--- src/rtl/keypad_pkg.sv ---
// keypad_pkg: shared definitions for the 4x4 keypad scanner.
//   state_t   - scanner FSM states
//   COL_RESET - column drive pattern after reset (column 0 low)
//   ROWS_IDLE - row pattern with no key pulling any row low
//   one_low() - true when exactly one bit of an active-low vector is low
//   low_idx() - index of the low bit in a one-hot-low vector
package keypad_pkg;

  typedef enum logic [1:0] {
    SCAN     = 2'd0,
    DEBOUNCE = 2'd1,
    HOLD     = 2'd2,
    RELEASE  = 2'd3
  } state_t;

  localparam logic [3:0] COL_RESET = 4'b1110;
  localparam logic [3:0] ROWS_IDLE = 4'b1111;

  function automatic logic one_low(input logic [3:0] v);
    return ($countones(~v) == 1);
  endfunction

  function automatic logic [1:0] low_idx(input logic [3:0] v);
    logic [1:0] idx;
    idx = 2'd0;
    for (int k = 0; k < 4; k++)
      if (!v[k]) idx = k[1:0];
    return idx;
  endfunction

endpackage

--- src/rtl/keypad_tick_gen.sv ---
// keypad_tick_gen: free-running divider producing the scan tick.
//   clk  - system clock
//   rst  - asynchronous reset, active-low
//   tick - one-cycle pulse every SCAN_DIV clocks (when divider == SCAN_DIV-1)
module keypad_tick_gen #(
  parameter int SCAN_DIV = 12000
) (
  input  logic clk,
  input  logic rst,
  output logic tick
);

  localparam int DW = (SCAN_DIV > 1) ? $clog2(SCAN_DIV) : 1;
  localparam logic [DW-1:0] LAST = DW'(SCAN_DIV - 1);

  logic [DW-1:0] div;

  assign tick = (div == LAST);

  always_ff @(posedge clk or negedge rst) begin
    if (!rst)      div <= '0;
    else if (tick) div <= '0;
    else           div <= div + 1'b1;
  end

endmodule

--- src/rtl/keypad_scan.sv ---
// keypad_scan: 4x4 matrix keypad scanner with debounce and release tracking.
//   clk       - system clock
//   rst       - asynchronous reset, active-low
//   row[3:0]  - keypad rows, active-low, asynchronous to clk
//   col[3:0]  - column drive, one-hot-low
//   key_code  - last accepted key, {row_idx, col_idx}
//   key_valid - one-cycle pulse per accepted press
//   key_down  - high from acceptance until the release is accepted
module keypad_scan
  import keypad_pkg::*;
#(
  parameter int SCAN_DIV  = 12000,
  parameter int DEB_TICKS = 20
) (
  input  logic       clk,
  input  logic       rst,
  input  logic [3:0] row,
  output logic [3:0] col,
  output logic [3:0] key_code,
  output logic       key_valid,
  output logic       key_down
);

  localparam int CW = $clog2(DEB_TICKS + 1);
  localparam logic [CW-1:0] DEB_MAX = CW'(DEB_TICKS);
  localparam logic [CW-1:0] CNT_ONE = CW'(1);

  logic tick;

  keypad_tick_gen #(.SCAN_DIV(SCAN_DIV)) u_tick (
    .clk  (clk),
    .rst  (rst),
    .tick (tick)
  );

  // Two-flop synchroniser; rows idle high so reset to all-ones.
  logic [3:0] row_s1, row_s;

  always_ff @(posedge clk or negedge rst) begin
    if (!rst) begin
      row_s1 <= ROWS_IDLE;
      row_s  <= ROWS_IDLE;
    end else begin
      row_s1 <= row;
      row_s  <= row_s1;
    end
  end

  state_t        state, state_n;
  logic [3:0]    col_n, row_lat, row_lat_n, code_n;
  logic [1:0]    col_idx, col_idx_n;
  logic [CW-1:0] deb_cnt, cnt_n;
  logic          valid_n, down_n;

  always_ff @(posedge clk or negedge rst) begin
    if (!rst) begin
      state     <= SCAN;
      col       <= COL_RESET;
      row_lat   <= ROWS_IDLE;
      col_idx   <= 2'd0;
      deb_cnt   <= '0;
      key_code  <= 4'd0;
      key_valid <= 1'b0;
      key_down  <= 1'b0;
    end else begin
      state     <= state_n;
      col       <= col_n;
      row_lat   <= row_lat_n;
      col_idx   <= col_idx_n;
      deb_cnt   <= cnt_n;
      key_code  <= code_n;
      key_valid <= valid_n;
      key_down  <= down_n;
    end
  end

  // Counting happens on ticks; acceptance of a full count (press or
  // release) is taken on the cycle after the count lands, which can never
  // itself be a tick since SCAN_DIV >= 2. Because a full count is always
  // consumed before the next tick, deb_cnt never passes DEB_TICKS.
  always_comb begin
    state_n   = state;
    col_n     = col;
    row_lat_n = row_lat;
    col_idx_n = col_idx;
    cnt_n     = deb_cnt;
    code_n    = key_code;
    valid_n   = 1'b0;
    down_n    = key_down;
    case (state)
      SCAN: begin
        if (tick) begin
          if (one_low(row_s)) begin
            row_lat_n = row_s;
            col_idx_n = low_idx(col);
            cnt_n     = CNT_ONE;
            state_n   = DEBOUNCE;
          end else begin
            col_n = {col[2:0], col[3]};
          end
        end
      end
      DEBOUNCE: begin
        if (deb_cnt == DEB_MAX) begin
          valid_n = 1'b1;
          code_n  = {low_idx(row_lat), col_idx};
          down_n  = 1'b1;
          state_n = HOLD;
        end else if (tick) begin
          if (row_s == row_lat) cnt_n   = deb_cnt + 1'b1;
          else                  state_n = SCAN;
        end
      end
      HOLD: begin
        // Extra keys in the held column keep rows low; only all-idle counts.
        if (tick && row_s == ROWS_IDLE) begin
          cnt_n   = CNT_ONE;
          state_n = RELEASE;
        end
      end
      RELEASE: begin
        if (deb_cnt == DEB_MAX) begin
          down_n  = 1'b0;
          state_n = SCAN;
        end else if (tick) begin
          if (row_s == ROWS_IDLE) cnt_n   = deb_cnt + 1'b1;
          else                    state_n = HOLD;
        end
      end
      default: state_n = SCAN;
    endcase
  end

endmodule

--- config.mk ---
export PLATFORM = ihp-sg13g2
export DESIGN_NAME = keypad_scan
export DESIGN_NICKNAME = d
export VERILOG_FILES = /design/src/rtl/keypad_pkg.sv /design/src/rtl/keypad_tick_gen.sv /design/src/rtl/keypad_scan.sv
export SDC_FILE = /design/constraint.sdc
export NUM_CORES = 1
export LEC_CHECK = 0
export BUFFER_PORTS_ARGS = -buffer_cell sg13g2_buf_4
export CAP_MARGIN = 30
export CELL_PAD_IN_SITES_DETAIL_PLACEMENT = 1
export CELL_PAD_IN_SITES_GLOBAL_PLACEMENT = 1
export CORE_ASPECT_RATIO = 0.9
export CORE_MARGIN = 20
export CORE_UTILIZATION = 52
export CTS_CLUSTER_DIAMETER = 50
export CTS_CLUSTER_SIZE = 5
export DETAILED_ROUTE_END_ITERATION = 7
export GPL_ROUTABILITY_DRIVEN = 0
export PLACE_DENSITY = 0.93
export SLEW_MARGIN = 20
export SYNTH_ARGS = -nofsm -noshare
export SYNTH_HDL_FRONTEND = slang
export SYNTH_SLANG_ARGS = --single-unit
--- constraint.sdc ---
create_clock -name clk -period 2.1 [get_ports clk]
set_input_delay 0.42 -clock clk [delete_from_list [all_inputs] [get_ports clk]]
set_output_delay 0.42 -clock clk [all_outputs]
set_load 0.005 [all_outputs]
--- ihp-sg13g2_excerpts/config.mk ---
# Some lines of ihp-sg13g2/config.mk
# The design's config.mk overrides what is set with ?=.
export DONT_USE_CELLS += \
sg13g2_lgcp_1 \
sg13g2_sighold \
sg13g2_slgcp_1 \
sg13g2_dfrbp_2
export IO_PLACER_V ?= Metal2
export IO_PLACER_H ?= Metal3
export MIN_ROUTING_LAYER    ?= Metal2
export MAX_ROUTING_LAYER    ?= Metal5
--- ihp-sg13g2_excerpts/tech.lef ---
# Some lines of ihp-sg13g2/lef/sg13g2_tech.lef
LAYER Metal1
  TYPE ROUTING ;
  DIRECTION HORIZONTAL ;
  PITCH 0.42 ;
  WIDTH 0.16 ;
END Metal1
LAYER Metal2
  TYPE ROUTING ;
  DIRECTION VERTICAL ;
  PITCH 0.48 ;
  WIDTH 0.20 ;
END Metal2
LAYER Metal3
  TYPE ROUTING ;
  DIRECTION HORIZONTAL ;
  PITCH 0.42 ;
  WIDTH 0.20 ;
END Metal3
LAYER Metal4
  TYPE ROUTING ;
  DIRECTION VERTICAL ;
  PITCH 0.48 ;
  WIDTH 0.20 ;
END Metal4
LAYER Metal5
  TYPE ROUTING ;
  DIRECTION HORIZONTAL ;
  PITCH 0.42 ;
  WIDTH 0.20 ;
END Metal5
# Some lines of ihp-sg13g2/lef/sg13g2_stdcell.lef
SITE CoreSite
  CLASS CORE ;
  SIZE 0.48 BY 3.78 ;
END CoreSite
--- ihp-sg13g2_excerpts/setRC.tcl ---
# Some lines of ihp-sg13g2/setRC.tcl
# kohm/um and pF/um, for estimates until the routed wires are extracted.
set_layer_rc -layer Metal2 -resistance 2.53519E-03 -capacitance 1.69121E-04
set_layer_rc -layer Metal3 -resistance 1.54329E-03 -capacitance 1.82832E-04
set_layer_rc -layer Metal4 -resistance 6.31424E-04 -capacitance 1.66454E-04
set_layer_rc -layer Metal5 -resistance 6.84051E-04 -capacitance 8.57431E-05
set_wire_rc -signal -resistance 2.07259E-03 -capacitance 1.73072E-04
set_wire_rc -clock -resistance 2.48603E-03 -capacitance 1.44812E-04
--- ihp-sg13g2_excerpts/cells.lib ---
/* Parts of the Liberty data used for synthesis and timing (excerpt, values as in the source).
   Cells: for some kinds of gate, the type with the most instances after synthesis of run 1. It also
   covers part of the worst setup path after layout of run 1. Delay tables are given for some arcs
   of that path, cut to the rows and columns near its slews and loads. Where several tables fit an
   arc's edges, the slowest sets its delay; tables that set no delay on this path are left out. The
   other tables are samples, cut to their first index points. Everything else is left out. */
/* ihp-sg13g2/lib/sg13g2_stdcell_typ_1p20V_25C.lib */
library (sg13g2_stdcell_typ_1p20V_25C) {
  delay_model : table_lookup;
  capacitive_load_unit (1,pf);
  leakage_power_unit : "1pW";
  time_unit : "1ns";
  voltage_unit : "1V";
  input_threshold_pct_fall : 50;
  input_threshold_pct_rise : 50;
  nom_temperature : 25;
  nom_voltage : 1.2;
  output_threshold_pct_fall : 50;
  output_threshold_pct_rise : 50;
  slew_lower_threshold_pct_fall : 20;
  slew_lower_threshold_pct_rise : 20;
  slew_upper_threshold_pct_fall : 80;
  slew_upper_threshold_pct_rise : 80;
  operating_conditions (sg13g2_stdcell_typ_1p20V_25C) {
    process : 1;
    temperature : 25;
    voltage : 1.2;
  }
  power_lut_template (POWER_7x7ds1) {
    variable_1 : input_transition_time;
    variable_2 : total_output_net_capacitance;
  }
  lu_table_template (TIMING_DELAY_7x7ds1) {
    variable_1 : input_net_transition;
    variable_2 : total_output_net_capacitance;
  }
  power_lut_template (passive_POWER_7x1ds1) {
    variable_1 : input_transition_time;
  }
  cell (sg13g2_dfrbpq_1) {
    area : 48.9888;
    cell_leakage_power : 510.516;
    pin (Q) {
      direction : "output";
      function : "IQ";
      timing () {
        related_pin : "CLK";
        timing_sense : non_unate;
        timing_type : rising_edge;
        cell_rise (TIMING_DELAY_7x7ds1) {
          index_1 ("0.0186, 0.0966");
          index_2 ("0.0234, 0.039");
          values ( \
            "0.221556, 0.264872", \
            "0.259702, 0.303134" \
          );
        }
      }
    }
    pin (CLK) {
      direction : "input";
      capacitance : 0.00276968;
      internal_power () {
        rise_power (passive_POWER_7x1ds1) {
          index_1 ("0.0186, 0.0966, 0.174");
          values ( \
            "0.0110468, 0.0106605, 0.0106869" \
          );
        }
      }
    }
    pin (D) {
      direction : "input";
      capacitance : 0.00141962;
    }
    pin (RESET_B) {
      direction : "input";
      capacitance : 0.00508666;
    }
    ff (IQ,IQN) {
      clear : "RESET_B'";
      clocked_on : "CLK";
      next_state : "D";
    }
  }
  cell (sg13g2_inv_1) {
    area : 5.4432;
    cell_leakage_power : 63.0032;
    pin (Y) {
      direction : "output";
      function : "!(A)";
    }
    pin (A) {
      direction : "input";
      capacitance : 0.00286745;
    }
  }
  cell (sg13g2_mux2_1) {
    area : 18.144;
    cell_leakage_power : 246.339;
    pin (X) {
      direction : "output";
      function : "(!S*A0)+(S*A1)";
      internal_power () {
        related_pin : "S";
        rise_power (POWER_7x7ds1) {
          index_1 ("0.0186, 0.0966, 0.174");
          index_2 ("0.001, 0.0234");
          values ( \
            "0.00907677, 0.00945737", \
            "0.00898543, 0.00934673", \
            "0.00895423, 0.00924473" \
          );
        }
      }
    }
    pin (A0) {
      direction : "input";
      capacitance : 0.00278055;
    }
    pin (A1) {
      direction : "input";
      capacitance : 0.00288461;
    }
    pin (S) {
      direction : "input";
      capacitance : 0.00505031;
    }
  }
  cell (sg13g2_nand3_1) {
    area : 9.072;
    pin (Y) {
      direction : "output";
      function : "!(A*B*C)";
      timing () {
        related_pin : "C";
        timing_sense : negative_unate;
        timing_type : combinational;
        cell_fall (TIMING_DELAY_7x7ds1) {
          index_1 ("0.174, 0.3294, 0.6408");
          index_2 ("0.001, 0.0234");
          values ( \
            "0.099889, 0.250183", \
            "0.123249, 0.295429", \
            "0.153729, 0.37037" \
          );
        }
      }
    }
    pin (A) {
      direction : "input";
      capacitance : 0.00287977;
    }
    pin (B) {
      direction : "input";
      capacitance : 0.00300949;
    }
    pin (C) {
      direction : "input";
      capacitance : 0.00297917;
    }
  }
  cell (sg13g2_nand4_1) {
    area : 10.8864;
    pin (Y) {
      direction : "output";
      function : "!(A*B*C*D)";
      timing () {
        related_pin : "D";
        timing_sense : negative_unate;
        timing_type : combinational;
        cell_fall (TIMING_DELAY_7x7ds1) {
          index_1 ("0.0966, 0.174");
          index_2 ("0.001, 0.0234, 0.039, 0.0648");
          values ( \
            "0.108794, 0.289985, 0.412895, 0.615797", \
            "0.1265, 0.313436, 0.436884, 0.639755" \
          );
        }
      }
    }
    pin (A) {
      direction : "input";
      capacitance : 0.00287103;
    }
    pin (B) {
      direction : "input";
      capacitance : 0.00301034;
    }
    pin (C) {
      direction : "input";
      capacitance : 0.00302907;
    }
    pin (D) {
      direction : "input";
      capacitance : 0.00299934;
    }
  }
  cell (sg13g2_nor2_1) {
    area : 7.2576;
    cell_leakage_power : 82.9235;
    pin (Y) {
      direction : "output";
      function : "!(A+B)";
      timing () {
        related_pin : "A";
        timing_sense : negative_unate;
        timing_type : combinational;
        cell_rise (TIMING_DELAY_7x7ds1) {
          index_1 ("0.0186, 0.0966");
          index_2 ("0.001, 0.0234, 0.039");
          values ( \
            "0.0419479, 0.172917, 0.262696", \
            "0.0656106, 0.20404, 0.294121" \
          );
        }
      }
    }
    pin (A) {
      direction : "input";
      capacitance : 0.00304068;
    }
    pin (B) {
      direction : "input";
      capacitance : 0.00291906;
    }
  }
  cell (sg13g2_nor4_1) {
    area : 10.8864;
    pin (Y) {
      direction : "output";
      function : "!(A+B+C+D)";
      timing () {
        related_pin : "B";
        timing_sense : negative_unate;
        timing_type : combinational;
        cell_rise (TIMING_DELAY_7x7ds1) {
          index_1 ("0.3294, 0.6408");
          index_2 ("0.0234, 0.039");
          values ( \
            "0.465207, 0.650311", \
            "0.536736, 0.730395" \
          );
        }
      }
    }
    pin (A) {
      direction : "input";
      capacitance : 0.00298675;
    }
    pin (B) {
      direction : "input";
      capacitance : 0.003003;
    }
    pin (C) {
      direction : "input";
      capacitance : 0.00297233;
    }
    pin (D) {
      direction : "input";
      capacitance : 0.00283259;
    }
  }
  cell (sg13g2_xor2_1) {
    area : 14.5152;
    pin (X) {
      direction : "output";
      function : "(A^B)";
      timing () {
        related_pin : "B";
        timing_sense : positive_unate;
        timing_type : combinational;
        when : "!A";
        cell_fall (TIMING_DELAY_7x7ds1) {
          index_1 ("0.0966, 0.174");
          index_2 ("0.001, 0.0234, 0.039");
          values ( \
            "0.112178, 0.174534, 0.210026", \
            "0.133433, 0.197358, 0.233275" \
          );
        }
      }
    }
    pin (A) {
      direction : "input";
      capacitance : 0.00574527;
    }
    pin (B) {
      direction : "input";
      capacitance : 0.00513561;
    }
  }
}
## Word-level counts from Yosys, hierarchy flattened

Cells that the tools add are included.

- Shifts and indexed selects: 0
- Add/sub/neg operators: 5
- Bitwise logic cells: 2
- Reduce and logical (&&, ||, !) cells: 9
- Div/mod/pow operators: 0
- Multiply operators: 0
- Multiplexer cells: 32
- Magnitude comparators: 0
- Equal/unequal tests: 23

Operators with widths:

| cell | number |
|---|---|
| $mux W5 | 9 |
| $mux W2 | 13 |
| $ne A2 B2 Y1 const B | 11 |
| $pmux W5 S4 | 1 |
| $add A14 B1 Y14 const B | 1 |
| $eq A14 B14 Y1 const B | 1 |
| $mux W14 | 1 |
| $ne A3 B3 Y1 const B | 4 |
| $reduce_and A3 Y1 | 3 |
| $reduce_and A9 Y1 | 1 |
| $pmux W2 S4 | 1 |
| $reduce_and A7 Y1 | 1 |
| $mux W1 | 6 |
| $add A5 B1 Y5 const B | 1 |
| $eq A5 B5 Y1 const B | 1 |
| $add A1 B1 Y2 | 2 |
| $eq A2 B2 Y1 const B | 2 |
| $eq A4 B4 Y1 | 1 |
| $eq A4 B4 Y1 const B | 1 |
| $not A4 Y4 | 1 |
| $add A2 B2 Y3 | 1 |
| $eq A3 B1 Y1 const B | 1 |
| $eq A2 B1 Y1 const B | 1 |
| $logic_not A2 Y1 | 1 |
| 5 further kinds | 5 |

- Latch bits: 0
- Memories kept: 0
- Bits of input ports: 6
- Register bits after elaboration: 45
- Memory bits (read-only): 0
- Bits in writable memories: 0

## Depth between registers and ports, before layout

Gate-level depths: netlist of run 1.

- Depth after elaboration: 7
- Depth in mapped cells: 7
- Gate-level depth less buffers: 5

## Hierarchy

Synthesis of run 1 repeated with hierarchy kept, for this count alone.

- Cells, all modules: 189
- Area total of the unflattened synthesis: 3,683.1 µm²

By module, submodules not included:

| module | area each (µm²) | instances | cells an instance | sequential area each (µm²) |
|---|---|---|---|---|
| keypad_scan | 2,509.2 | 1 | 132 | 1,518.7 |
| keypad_tick_gen | 1,173.9 | 1 | 57 | 685.8 |

## Worst setup path after synthesis of run 1

No wires, ideal clock.

- Path kind: reg-to-reg
- From: register u_tick.div[0]
- To: register row_lat[2]
- Setup time: 118 ps
- Period minus slack after synthesis: 1,217 ps
- Path slack: 883 ps
- Buffers on the path: 2
- Arrival time: 1,099 ps
- Stages on the path, launching flop included: 8
- Cells stage by stage: dfrbpq_1 > nand4_1 > buf_4 > or2_2 > nor3_2 > nand3_1 > buf_4 > mux2_1

- Cells in the longest elaborated chain, start to end: 2

Ends and longest elaborated chain:

| element | RTL line | text |
|---|---|---|
| start: declaration | keypad_tick_gen.sv:16 | `logic [DW-1:0] div;` |
| start signal: assignment | keypad_tick_gen.sv:23 | `else div <= div + 1'b1;` |
| $eq A14 B14 Y1 | keypad_tick_gen.sv:18 | `assign tick = (div == LAST);` |
| $reduce_and A3 Y1 (no line) | -- |  |
| end signal: assignment | keypad_scan.sv:68 | `row_lat <= row_lat_n;` |
| end: declaration | keypad_scan.sv:50 | `logic [3:0] col_n, row_lat, row_lat_n, code_n;` |

Every way passes these cells.
A chain may end at the register's enable or synchronous reset.

## Final worst setup path of run 1

- From: register u_tick.div[0]
- To: register u_tick.div[11]

- Cells in the longest elaborated chain, start to end: 2

Ends and longest elaborated chain:

| element | RTL line | text |
|---|---|---|
| $add A14 B1 Y14 / $eq A14 B14 Y1 (equally long branches) | keypad_tick_gen.sv:23, keypad_tick_gen.sv:18 |  |
| $mux W14 * | keypad_tick_gen.sv:22 | `else if (tick) div <= '0;` |

Mark *: on every way between the ends. The rest lies on a longest branch, timed or not.

## The excerpt's cells in the synthesized netlist of run 1

Cells by type:

| cell | number | area (µm²) |
|---|---|---|
| dfrbpq_1 | 45 | 2,204.5 |
| inv_1 | 18 | 98.0 |
| mux2_1 | 14 | 254.0 |
| nor2_1 | 14 | 101.6 |
| xor2_1 | 11 | 159.7 |
| nand3_1 | 9 | 81.6 |
| nor4_1 | 7 | 76.2 |
| nand4_1 | 2 | 21.8 |
| other types (21) | 79 | 818.1 |
| all cells | 199 | 3,815.5 |

## Slew, load and delay along the final worst setup path of run 1

Extracted parasitics: loads include the wires, and delays are computed at the effective capacitance, not at the whole load.

- Path kind: reg-to-reg
- Clock arrival at the launching flip-flop: 0.2254 ns

Arcs:

| cell | pins | transitions | wire delay to the input (ns) | input transition (ns) | load (pF) | arc delay (ns) |
|---|---|---|---|---|---|---|
| dfrbpq_1 | CLK to Q | rise to rise | 0.0000 | 0.0425 | 0.0296 | 0.2503 |
| nand4_1 | D to Y | rise to fall | 0.0006 | 0.1259 | 0.0310 | 0.3590 |
| nor4_1 | B to Y | fall to rise | 0.0004 | 0.3602 | 0.0242 | 0.4818 |
| nand3_1 | C to Y | rise to fall | 0.0004 | 0.4566 | 0.0076 | 0.1914 |
| xor2_1 | B to X | fall to fall | 0.0001 | 0.1231 | 0.0044 | 0.1289 |
| nor2_1 | A to Y | fall to rise | 0.0000 | 0.0628 | 0.0019 | 0.0607 |

- Arrival time: 1.6988 ns
- Required time: 2.2043 ns
- Path slack: 0.5056 ns

==> results of run 1 <==
[path summary, 6_finish.rpt]
kind	start	endpoint	slack (ps)	cells past startpoint
setup / recovery	u_tick.div[0]$_DFF_PN0_	u_tick.div[11]$_DFF_PN0_	510	5
hold / removal	row_s1[2]$_DFF_PN1_	row_s[2]$_DFF_PN1_	200	0
setup reg to reg	u_tick.div[0]$_DFF_PN0_	u_tick.div[11]$_DFF_PN0_	510	5
hold reg to reg	row_s1[2]$_DFF_PN1_	row_s[2]$_DFF_PN1_	200	0
max in group asynchronous	rst	row_s[1]$_DFF_PN1_	1200	3
min in group asynchronous	rst	u_tick.div[3]$_DFF_PN0_	390	1
[area by class of cell]
type | instances | area share
multi-input cells | 128 | 0.343
clock inverters | 3 | 0.00389
repair buffers | 28 | 0.0743
clock buffers | 9 | 0.0311
flip-flops and latches | 45 | 0.525
inverters | 18 | 0.0233
[registers in the layout, summed over array words and instances (netlist names), 4 cells and up]
| name | cells |
|---|---|
| u_tick.div | 14 |
| row_lat | 4 |
| key_code | 4 |
| row_s1 | 4 |
| deb_cnt | 5 |
| row_s | 4 |
| col | 4 |
[synth_stat cells, types with 3 or more instances]
cell / number
inv_1: 18
xor2_1: 11
or2_1: 3
a22oi_1: 4
and2_1: 4
nand3_1: 9
dfrbpq_1: 45
nor2_1: 14
nor4_1: 7
buf_1: 6
a21o_1: 3
nand2_1: 11
nor3_1: 12
mux2_1: 14
nand3b_1: 3
o21ai_1: 8
xnor2_1: 9
[power breakdown]
part           internal [mW]  switching, mW  total, mW
logic                 0.0133         0.0224     0.0357
clock network          0.161          0.176      0.338
registers               1.15        0.00542       1.16
total                   1.33          0.204       1.53
[worst reg2reg max path: cells and delay by family (launching register included)]
family	cells	stage delay (ps)
simple gates	4	1090
flops	1	250
xor+xnor	1	130
[metal layers]
metal / GRT usage / vias up / wire, um / part of all wire
Metal5: 0 / - / 0 / 0
Metal4: 0.000936 / 0 / 168 / 0.026
Metal1: - / 775 / - / -
Metal2: 0.168 / 723 / 3700 / 0.58
Metal3: 0.0841 / 35 / 2530 / 0.40
[kinds of logic after synthesis]
family / count (synthesis)
simple gates: 76
xor+xnor: 20
buf+inv: 26
compound gates: 18
mux: 14
flops: 45
[through the flow]
| step | setup WS (ps) | power [mW] | area, um^2 | utilization | std cells |
|---|---|---|---|---|---|
| floorplan | 883 | 1.18 | 3820 | - | 199 |
| CTS | 476 | 1.54 | 4200 | 0.619 | 231 |
| finish | 506 | 1.53 | 4200 | 0.619 | 231 |
| global route | 298 | 1.57 | 4200 | 0.619 | 231 |
| global placement | 617 | 1.20 | 4060 | 0.598 | 219 |
| detailed placement | 494 | 1.21 | 4060 | 0.598 | 219 |
==> flow_metrics.env, run 1 <==
export IMPL_outcome="completed"
export IMPL_clock_path_buffers=2
export IMPL_filler_cell_count=421
export IMPL_holdWs_ps=201
export IMPL_syn_area_mm2=0.00382
export IMPL_drt_wl_total_um=6400
export IMPL_ys_flop_type="dfrbpq_1"
export IMPL_min_path_type="reg -> reg"
export IMPL_finalMaxSlewViolations=0
export IMPL_critPathCaptureType="register"
export IMPL_initial_core_util=0.562
export IMPL_drv_cap=0
export IMPL_cp_arrival_ps=1700
export IMPL_clk_pin_slew_ps=40
export IMPL_grt_pass1_wl_um=10200
export IMPL_finalCritPeriodShare=0.759
export IMPL_synth_top_area_share=0.578
export IMPL_leakage_nw=161
export IMPL_grt_overflow=0
export IMPL_drtIter0Drc=95
export IMPL_cp_max_fo=7
export IMPL_synth_comb_area_leader="simple AND/OR/NAND/NOR gates"
export IMPL_yosys_area_share_simple=0.186
export IMPL_syn_num_nets=205
export IMPL_taps=0
export IMPL_synthDistinctLibCells=29
export IMPL_cp_slowest_stage_delay_ps=480
export IMPL_yosysWarnings=1
export IMPL_syn_area_per_cell_um2=19.2
export IMPL_grt_max_degree=9
export IMPL_dieArea_mm2=0.0158
export IMPL_hpwl_um=5080
export IMPL_layout_common_cells="dfrbpq_1 (45), buf_4 (24), inv_1 (21)"
export IMPL_synthTopCellsByArea="dfrbpq_1 (58%), mux2_1 (6.7%), xor2_1 (4.2%)"
export IMPL_critPathTopFamily="simple AND/OR/NAND/NOR gates"
export IMPL_slew_headroom=0.779
export IMPL_root_buffer="buf_4"
export IMPL_drc=0
export IMPL_fin_skew_ps=5.57
export IMPL_drive_gt1_frac=0.126
export IMPL_pin_count=16
export IMPL_die_h_um=121
export IMPL_ff_latch_area_mm2=0.00220
export IMPL_port_buffers=15
export IMPL_wl_per_cell_um=27.7
export IMPL_dr_pass1_iters=4
export IMPL_htreeDepth=3
export IMPL_synthCells=199
export IMPL_finalSetupViolCount=0
export IMPL_worst_pin_slew_ps=553
export IMPL_cts_setup_buffers=0
export IMPL_clock_latency_ps=230
export IMPL_via_per_inst=6.64
export IMPL_via_count=1533
export IMPL_path_buf_inv=0
export IMPL_core_mm2=0.00679
export IMPL_multi_input_area_mm2=0.00144
export IMPL_final_common_cell="dfrbpq_1"
export IMPL_synth_area_mux_share=0.0666
export IMPL_grtUsageTotal=0.0597
export IMPL_detail_route_antenna_nets=0
export IMPL_die_w_um=130
export IMPL_rsz0062_at_grt="false"
export IMPL_fin_nets=236
export IMPL_worstSetupStartpointType="register"
export IMPL_crit_type="reg -> reg"
export IMPL_hold_buffers=0
export IMPL_n_antenna_cell=0
export IMPL_synth_compound_gate_area_share=0.0489
export IMPL_syn_to_final_growth_pct=10.1
export IMPL_drv_fanout=0
export IMPL_cts_tree="built"
export IMPL_cts_resized=0
export IMPL_finalHoldViolCount=0
export IMPL_path_cells="nand4_1 -> nor4_1 -> nand3_1 -> xor2_1 -> nor2_1"
export IMPL_grt_pass1_vias=1548
export IMPL_cts_made_buffers=9
export IMPL_yosys_area_top_type="dfrbpq_1"
export IMPL_row_count=20
export IMPL_ys_ff_latch=45
export IMPL_finalSetupTns_ps=0
export IMPL_slowest_stage="nor4_1"
export IMPL_crit_required_ps=2200
export IMPL_peakVddDrop_v=0.00210
export IMPL_ys_seq_area_frac=0.578
export IMPL_antenna_found_initial=0
export IMPL_clock_sinks=45
export IMPL_max_freq_ghz=0.627
export IMPL_powerDensity_mw_per_mm2=364
export IMPL_synth_xor_area_share=0.0761
export IMPL_fin_crit_ps=1590
Note: power is estimated with default switching activity, not from simulation.
==> run 2, diff against run 1 <==
--- a/config.mk
+++ b/config.mk
@@ -11,12 +11,12 @@
 export CELL_PAD_IN_SITES_GLOBAL_PLACEMENT = 1
 export CORE_ASPECT_RATIO = 0.9
 export CORE_MARGIN = 20
-export CORE_UTILIZATION = 52
+export CORE_UTILIZATION = 48
 export CTS_CLUSTER_DIAMETER = 50
 export CTS_CLUSTER_SIZE = 5
 export DETAILED_ROUTE_END_ITERATION = 7
 export GPL_ROUTABILITY_DRIVEN = 0
-export PLACE_DENSITY = 0.93
+export PLACE_DENSITY = 0.87
 export SLEW_MARGIN = 20
 export SYNTH_ARGS = -nofsm -noshare
 export SYNTH_HDL_FRONTEND = slang
==> constraint.sdc (replaced) <==
create_clock -name clk -period 1.55 [get_ports clk]
set_input_delay 0.31 -clock clk [delete_from_list [all_inputs] [get_ports clk]]
set_output_delay 0.31 -clock clk [all_outputs]
set_load 0.005 [all_outputs]
==> run 2 against run 1 <==
Effect of this change: clock power grew 37%; global-route usage shrank 0.70 points; via count shrank 4.6%; first-iteration DRC count shrank 48%; maximum frequency grew 23%; highest routed layer unchanged.
==> flow_metrics.env, run 2 (same netlist as run 1, synthesis figures left out) <==
export IMPL_outcome="completed"
export IMPL_finish_instance_area_mm2=0.00422
export IMPL_instances_no_fill=234
export IMPL_taps=0
export IMPL_core_mm2=0.00743
export IMPL_slew_headroom=0.863
export IMPL_worst_pin_slew_ps=342
export IMPL_hold_buffers=0
export IMPL_cts_setup_buffers=0
export IMPL_grt_overflow=0
export IMPL_row_count=21
export IMPL_clk_pin_slew_ps=40
export IMPL_finalHoldViolCount=0
export IMPL_via_per_inst=6.25
export IMPL_port_buffers=15
export IMPL_dieArea_mm2=0.0167
export IMPL_hpwl_um=4490
export IMPL_r2r_start="u_tick.div[0]$_DFF_PN0_"
export IMPL_grt_pass1_vias=1576
export IMPL_clock_path_buffers=2
export IMPL_layout_common_cells="dfrbpq_1 (45), buf_4 (24), inv_1 (21)"
export IMPL_fin_nets=239
export IMPL_regMostFlops="u_tick.div"
export IMPL_die_w_um=134
export IMPL_fin_crit_ps=1300
export IMPL_cts_made_buffers=9
export IMPL_htreeDepth=3
export IMPL_cp_arrival_ps=1410
export IMPL_leakage_nw=199
export IMPL_final_common_cell="dfrbpq_1"
export IMPL_worst_slack_ps=254
export IMPL_slowest_stage="nor4_1"
export IMPL_root_buffer="buf_4"
export IMPL_grt_pass1_wl_um=9810
export IMPL_reg2reg_depth=6
export IMPL_drv_cap=0
export IMPL_fin_util=0.568
export IMPL_die_h_um=125
export IMPL_max_freq_ghz=0.772
export IMPL_clock_sinks=45
export IMPL_finalMaxSlewViolations=0
export IMPL_critPathCaptureType="register"
export IMPL_largestRegisters="u_tick.div (14), deb_cnt (5)"
export IMPL_syn_to_final_growth_pct=10.7
export IMPL_holdWs_ps=195
export IMPL_dp_cells=222
export IMPL_drt_wl_total_um=5930
export IMPL_finalSetupViolCount=0
export IMPL_peakVddDrop_v=0.00430
export IMPL_grt_max_degree=9
export IMPL_drc=0
export IMPL_grtUsageTotal=0.0527
export IMPL_rsz0062_at_grt="false"
export IMPL_rrSetupSlack_ps=250
export IMPL_hold_depth=2
export IMPL_drv_fanout=0
export IMPL_dr_pass1_iters=4
export IMPL_powerDensity_mw_per_mm2=491
export IMPL_initial_core_util=0.514
export IMPL_wl_per_cell_um=25.3
export IMPL_cp_slowest_stage_delay_ps=300
export IMPL_detail_route_antenna_nets=0
export IMPL_crit_required_ps=1660
export IMPL_n_antenna_cell=0
export IMPL_path_cells="nand4_1 -> buf_1 -> nor4_1 -> nand3_1 -> xor2_1 -> nor2_1"
export IMPL_dp_slack_ps=251
export IMPL_cp_max_fo=6
export IMPL_critPathTopFamily="simple AND/OR/NAND/NOR gates"
export IMPL_antenna_found_initial=0
export IMPL_multi_input_area_mm2=0.00144
export IMPL_pin_count=16
export IMPL_holdPathEnd="row_s1[2]$_DFF_PN1_"
export IMPL_reg2reg_to="u_tick.div[13]$_DFF_PN0_"
export IMPL_dpl_instance_area_mm2=0.00408
export IMPL_crit_type="reg -> reg"
export IMPL_drive_gt1_frac=0.124
export IMPL_cts_resized=0
export IMPL_largest_register_ffs=14
export IMPL_path_buf_inv=1
export IMPL_ff_latch_area_mm2=0.00220
export IMPL_worstSetupStartpointType="register"
export IMPL_via_count=1463
export IMPL_fin_skew_ps=3.72
export IMPL_cts_tree="built"
export IMPL_filler_cell_count=478
export IMPL_clock_latency_ps=230
export IMPL_p_total_mw=2.07
export IMPL_finalCritPeriodShare=0.836
export IMPL_drtIter0Drc=49
export IMPL_hp_start="row[2]"
export IMPL_min_path_type="in -> reg"
export IMPL_finalSetupTns_ps=0
[run 2: report_power, final]
part / switching, mW / internal (mW)
Clock: 0.245 / 0.219
Combinational: 0.0274 / 0.0180
Sequential: 0.00704 / 1.56
Total: 0.279 / 1.80
[run 2: worst max-delay path by stage]
| stage | from | to | slack (ps) | depth (start not counted) |
|---|---|---|---|---|
| CTS | u_tick.div[0]$_DFF_PN0_ | u_tick.div[13]$_DFF_PN0_ | 240 | 6 |
| detailed placement | u_tick.div[0]$_DFF_PN0_ | u_tick.div[13]$_DFF_PN0_ | 250 | 6 |
| global placement | u_tick.div[0]$_DFF_PN0_ | u_tick.div[11]$_DFF_PN0_ | 300 | 6 |
| floorplan | u_tick.div[0]$_DFF_PN0_ | row_lat[2]$_DFFE_PN1P_ | 330 | 7 |
| global route | u_tick.div[0]$_DFF_PN0_ | u_tick.div[13]$_DFF_PN0_ | 90 | 6 |
| finish | u_tick.div[0]$_DFF_PN0_ | u_tick.div[13]$_DFF_PN0_ | 250 | 6 |
[run 2: cell type report]
class                           count  area share
Clock buffer                        9      0.0309
Sequential cell                    45       0.522
Inverter                           18      0.0232
Clock inverter                      3     0.00387
Multi-Input combinational cell    128       0.341
Timing Repair Buffer               31      0.0790
[run 2: per-layer routing]
layer / GRT usage / routed length, um / part of all wire
Metal2: 0.134 / 3300 / 0.56
Metal4: 0 / 55 / 0.0093
Metal3: 0.0830 / 2570 / 0.43
Metal5: 0 / 0 / 0
==> run 3, diff against run 2 <==
--- a/config.mk
+++ b/config.mk
@@ -5,18 +5,19 @@
 export SDC_FILE = /design/constraint.sdc
 export NUM_CORES = 1
 export LEC_CHECK = 0
+export ABC_AREA = 1
 export BUFFER_PORTS_ARGS = -buffer_cell sg13g2_buf_4
 export CAP_MARGIN = 30
 export CELL_PAD_IN_SITES_DETAIL_PLACEMENT = 1
 export CELL_PAD_IN_SITES_GLOBAL_PLACEMENT = 1
 export CORE_ASPECT_RATIO = 0.9
 export CORE_MARGIN = 20
-export CORE_UTILIZATION = 48
+export CORE_UTILIZATION = 43
 export CTS_CLUSTER_DIAMETER = 50
 export CTS_CLUSTER_SIZE = 5
 export DETAILED_ROUTE_END_ITERATION = 7
 export GPL_ROUTABILITY_DRIVEN = 0
-export PLACE_DENSITY = 0.87
+export PLACE_DENSITY = 0.84
 export SLEW_MARGIN = 20
 export SYNTH_ARGS = -nofsm -noshare
 export SYNTH_HDL_FRONTEND = slang
==> constraint.sdc (replaced) <==
create_clock -name clk -period 1.1 [get_ports clk]
set_input_delay 0.22 -clock clk [delete_from_list [all_inputs] [get_ports clk]]
set_output_delay 0.22 -clock clk [all_outputs]
set_load 0.005 [all_outputs]
==> run 3 against run 2 <==
Effect of this change: the run now ends with setup timing unresolved; first-iteration DRC count is 120% higher; combinational power is 62% higher; sequential power is 40% higher; synthesized cell count is 9.0% higher; maximum frequency is 1.2% higher; setup slack worse by 440 ps; worst hold slack worse by 87 ps; sequential cell count stayed put; area after synthesis is 3.3% lower; wire length is 17% higher.
==> flow_metrics.env, run 3 <==
export IMPL_outcome="complete, but fails checks"
export IMPL_violations="setup timing"
export IMPL_sw_frac_of_total=0.142
export IMPL_pin_count=16
export IMPL_port_buffers=15
export IMPL_dr_wl_metal3_um=2790
export IMPL_grt_pass1_vias=1702
export IMPL_initial_core_util=0.455
export IMPL_dp_slack_ps=-123
export IMPL_crit_required_ps=1200
export IMPL_grt_pass1_wl_um=10400
export IMPL_wl_per_cell_um=22.0
export IMPL_drv_cap=0
export IMPL_clock_latency_ps=230
export IMPL_yosysWarnings=1
export IMPL_dpl_instance_area_mm2=0.00422
export IMPL_fin_skew_ps=7.81
export IMPL_p_clk_frac=0.242
export IMPL_synth_top_area_share=0.597
export IMPL_yosys_area_top_type="dfrbpq_1"
export IMPL_syn_area_per_cell_um2=17.0
export IMPL_synthTopCellsByArea="dfrbpq_1 (60%), nand2_1 (7.5%), inv_1 (5.0%)"
export IMPL_synth_most_common_cell="dfrbpq_1"
export IMPL_dieArea_mm2=0.0176
export IMPL_final_common_cell="buf_1"
export IMPL_synth_cells_most_frequent="dfrbpq_1 (45), nand2_1 (38), inv_1 (34)"
export IMPL_drc=0
export IMPL_leakage_nw=203
export IMPL_finish_instance_area_mm2=0.00471
export IMPL_ys_flop_type="dfrbpq_1"
export IMPL_n_antenna_cell=0
export IMPL_dr_pass1_iters=4
export IMPL_fin_nets=315
export IMPL_rsz0062_at_grt="true"
export IMPL_finalHoldViolCount=0
export IMPL_synthDistinctLibCells=23
export IMPL_worst_slack_ps=-181
export IMPL_syn_num_nets=223
export IMPL_finalSetupTns_ps=-2580
export IMPL_clk_pin_slew_ps=50
export IMPL_grtUsageTotal=0.0531
export IMPL_grt_max_degree=9
export IMPL_p_int_mw=2.58
export IMPL_htreeDepth=3
export IMPL_cts_made_buffers=9
export IMPL_critPathCaptureType="register"
export IMPL_powerDensity_mw_per_mm2=638
export IMPL_root_buffer="buf_4"
export IMPL_max_freq_ghz=0.781
export IMPL_finalSetupViolCount=20
export IMPL_min_path_type="in -> reg"
export IMPL_cp_arrival_ps=1390
export IMPL_cp_max_fo=6
export IMPL_drv_fanout=0
export IMPL_row_count=22
export IMPL_ys_seq_area_frac=0.597
export IMPL_slew_headroom=0.908
export IMPL_fin_crit_ps=1280
export IMPL_regMostFlops="u_tick.div"
export IMPL_grt_overflow=0
export IMPL_core_mm2=0.00810
export IMPL_largest_register_ffs=14
export IMPL_synthCells=217
export IMPL_drive_gt1_frac=0.236
export IMPL_p_comb_frac=0.025
export IMPL_detail_route_antenna_nets=0
export IMPL_antenna_found_initial=0
export IMPL_syn_to_final_growth_pct=27.5
export IMPL_via_per_inst=5.33
export IMPL_drt_wl_total_um=6920
export IMPL_clock_path_buffers=2
export IMPL_ys_ff_latch=45
export IMPL_wl_metal4_um=151
export IMPL_die_h_um=128
export IMPL_highest_layer="Metal4"
export IMPL_via_count=1674
export IMPL_peakVddDrop_v=0.00518
export IMPL_finalMaxSlewViolations=0
export IMPL_syn_area_mm2=0.00369
export IMPL_wl_metal2_um=3970
export IMPL_largestRegisters="u_tick.div (14), deb_cnt (5)"
export IMPL_clock_sinks=45
export IMPL_taps=0
export IMPL_hpwl_um=4810
export IMPL_drtIter0Drc=108
export IMPL_layout_common_cells="buf_1 (59), dfrbpq_1 (39), inv_1 (34)"
export IMPL_power_frac_seq=0.733
export IMPL_worst_pin_slew_ps=230
export IMPL_cts_tree="built"
export IMPL_worstSetupStartpointType="register"
export IMPL_die_w_um=138
export IMPL_crit_type="reg -> reg"
export IMPL_hold_buffers=0
export IMPL_power_switching_uw=427
export IMPL_p_total_mw=3.00
export IMPL_finalCritPeriodShare=1.16
[run 3: cell types whose count changed in the layout (fill, tap and decap cells not counted), moves of 6 or more]
cell	change
nand2_2	+11
xor2_1	-9
nand2_1	+21
nor3_2	+6
mux2_1	-12
inv_1	+13
buf_1	+43
o21ai_1	+7
nor4_1	-7
dfrbpq_2	+6
dfrbpq_1	-6
buf_2	+9
[run 3: final cells by class]
class | count | area [um^2]
Clock inverter | 3 | 16.3
Sequential cell | 45 | 2220
Clock buffer | 13 | 160
Multi-Input combinational cell | 136 | 1340
Timing Repair Buffer | 83 | 784
Inverter | 34 | 191
Fill cell | 555 | 3400
[run 3: power groups by stage]
stage	clock network (mW)	registers (mW)	logic (mW)
CTS	0.749	2.20	0.0650
floorplan	0	2.23	0.0165
detailed placement	0	2.23	0.0635
global placement	0	2.23	0.0608
global route	0.815	2.20	0.0809
finish	0.727	2.20	0.0739
[run 3: kinds of logic (layout without fill, tap and decap cells)]
family,after synthesis,count (layout),share of synthesized area
XOR/XNOR,11,11,0.0433
flip-flops,45,45,0.597
multiplexers,2,2,0.00983
AO/OA/AOI/OAI,25,25,0.0639
AND/OR/NAND/NOR,98,98,0.225
buffers and inverters,36,133,0.0605
[run 3: worst max-delay path: stages (launching register included)]
cell	delay [ps]
dfrbpq_2	190
nand2_2	60
nor3_2	150
nand2_2	90
nor2_2	150
buf_1	120
nand4_1	100
buf_4	130
buf_8	80
o21ai_1	80
[run 3: final timing paths]
kind,startpoint,to,slack [ps],cells after the start
max in group asynchronous,rst,row_s1[0]$_DFF_PN1_,600,2
worst min-delay path,row[2],row_s1[2]$_DFF_PN1_,110,2
worst max-delay path,u_tick.div[1]$_DFF_PN0_,row_lat[2]$_DFFE_PN1P_,-180,9
worst min register to register,row_s1[3]$_DFF_PN1_,row_s[3]$_DFF_PN1_,190,0
worst max register to register,u_tick.div[1]$_DFF_PN0_,row_lat[2]$_DFFE_PN1P_,-180,9
min in group asynchronous,rst,u_tick.div[9]$_DFF_PN0_,200,1
[run 3: timing repair]
action,in CTS,in global routing
setup buffers,10,13
setup endpoints to repair,21,26
pin swaps,10,16
gates resized for setup,9,26
[run 3: stage by stage]
| stage | std cells | hold WS, ps | utilization |
|---|---|---|---|
| floorplan | 217 | 184 | - |
| global placement | 275 | 195 | 0.520 |
| detailed placement | 275 | 193 | 0.520 |
| CTS | 301 | 98.5 | 0.558 |
| global route | 314 | 81.3 | 0.581 |
| finish | 314 | 108 | 0.581 |
[run 3: metal layers]
layer	up-vias	track usage
Metal1	920	-
Metal5	-	0
Metal2	731	0.135
Metal3	23	0.0843
Metal4	0	0
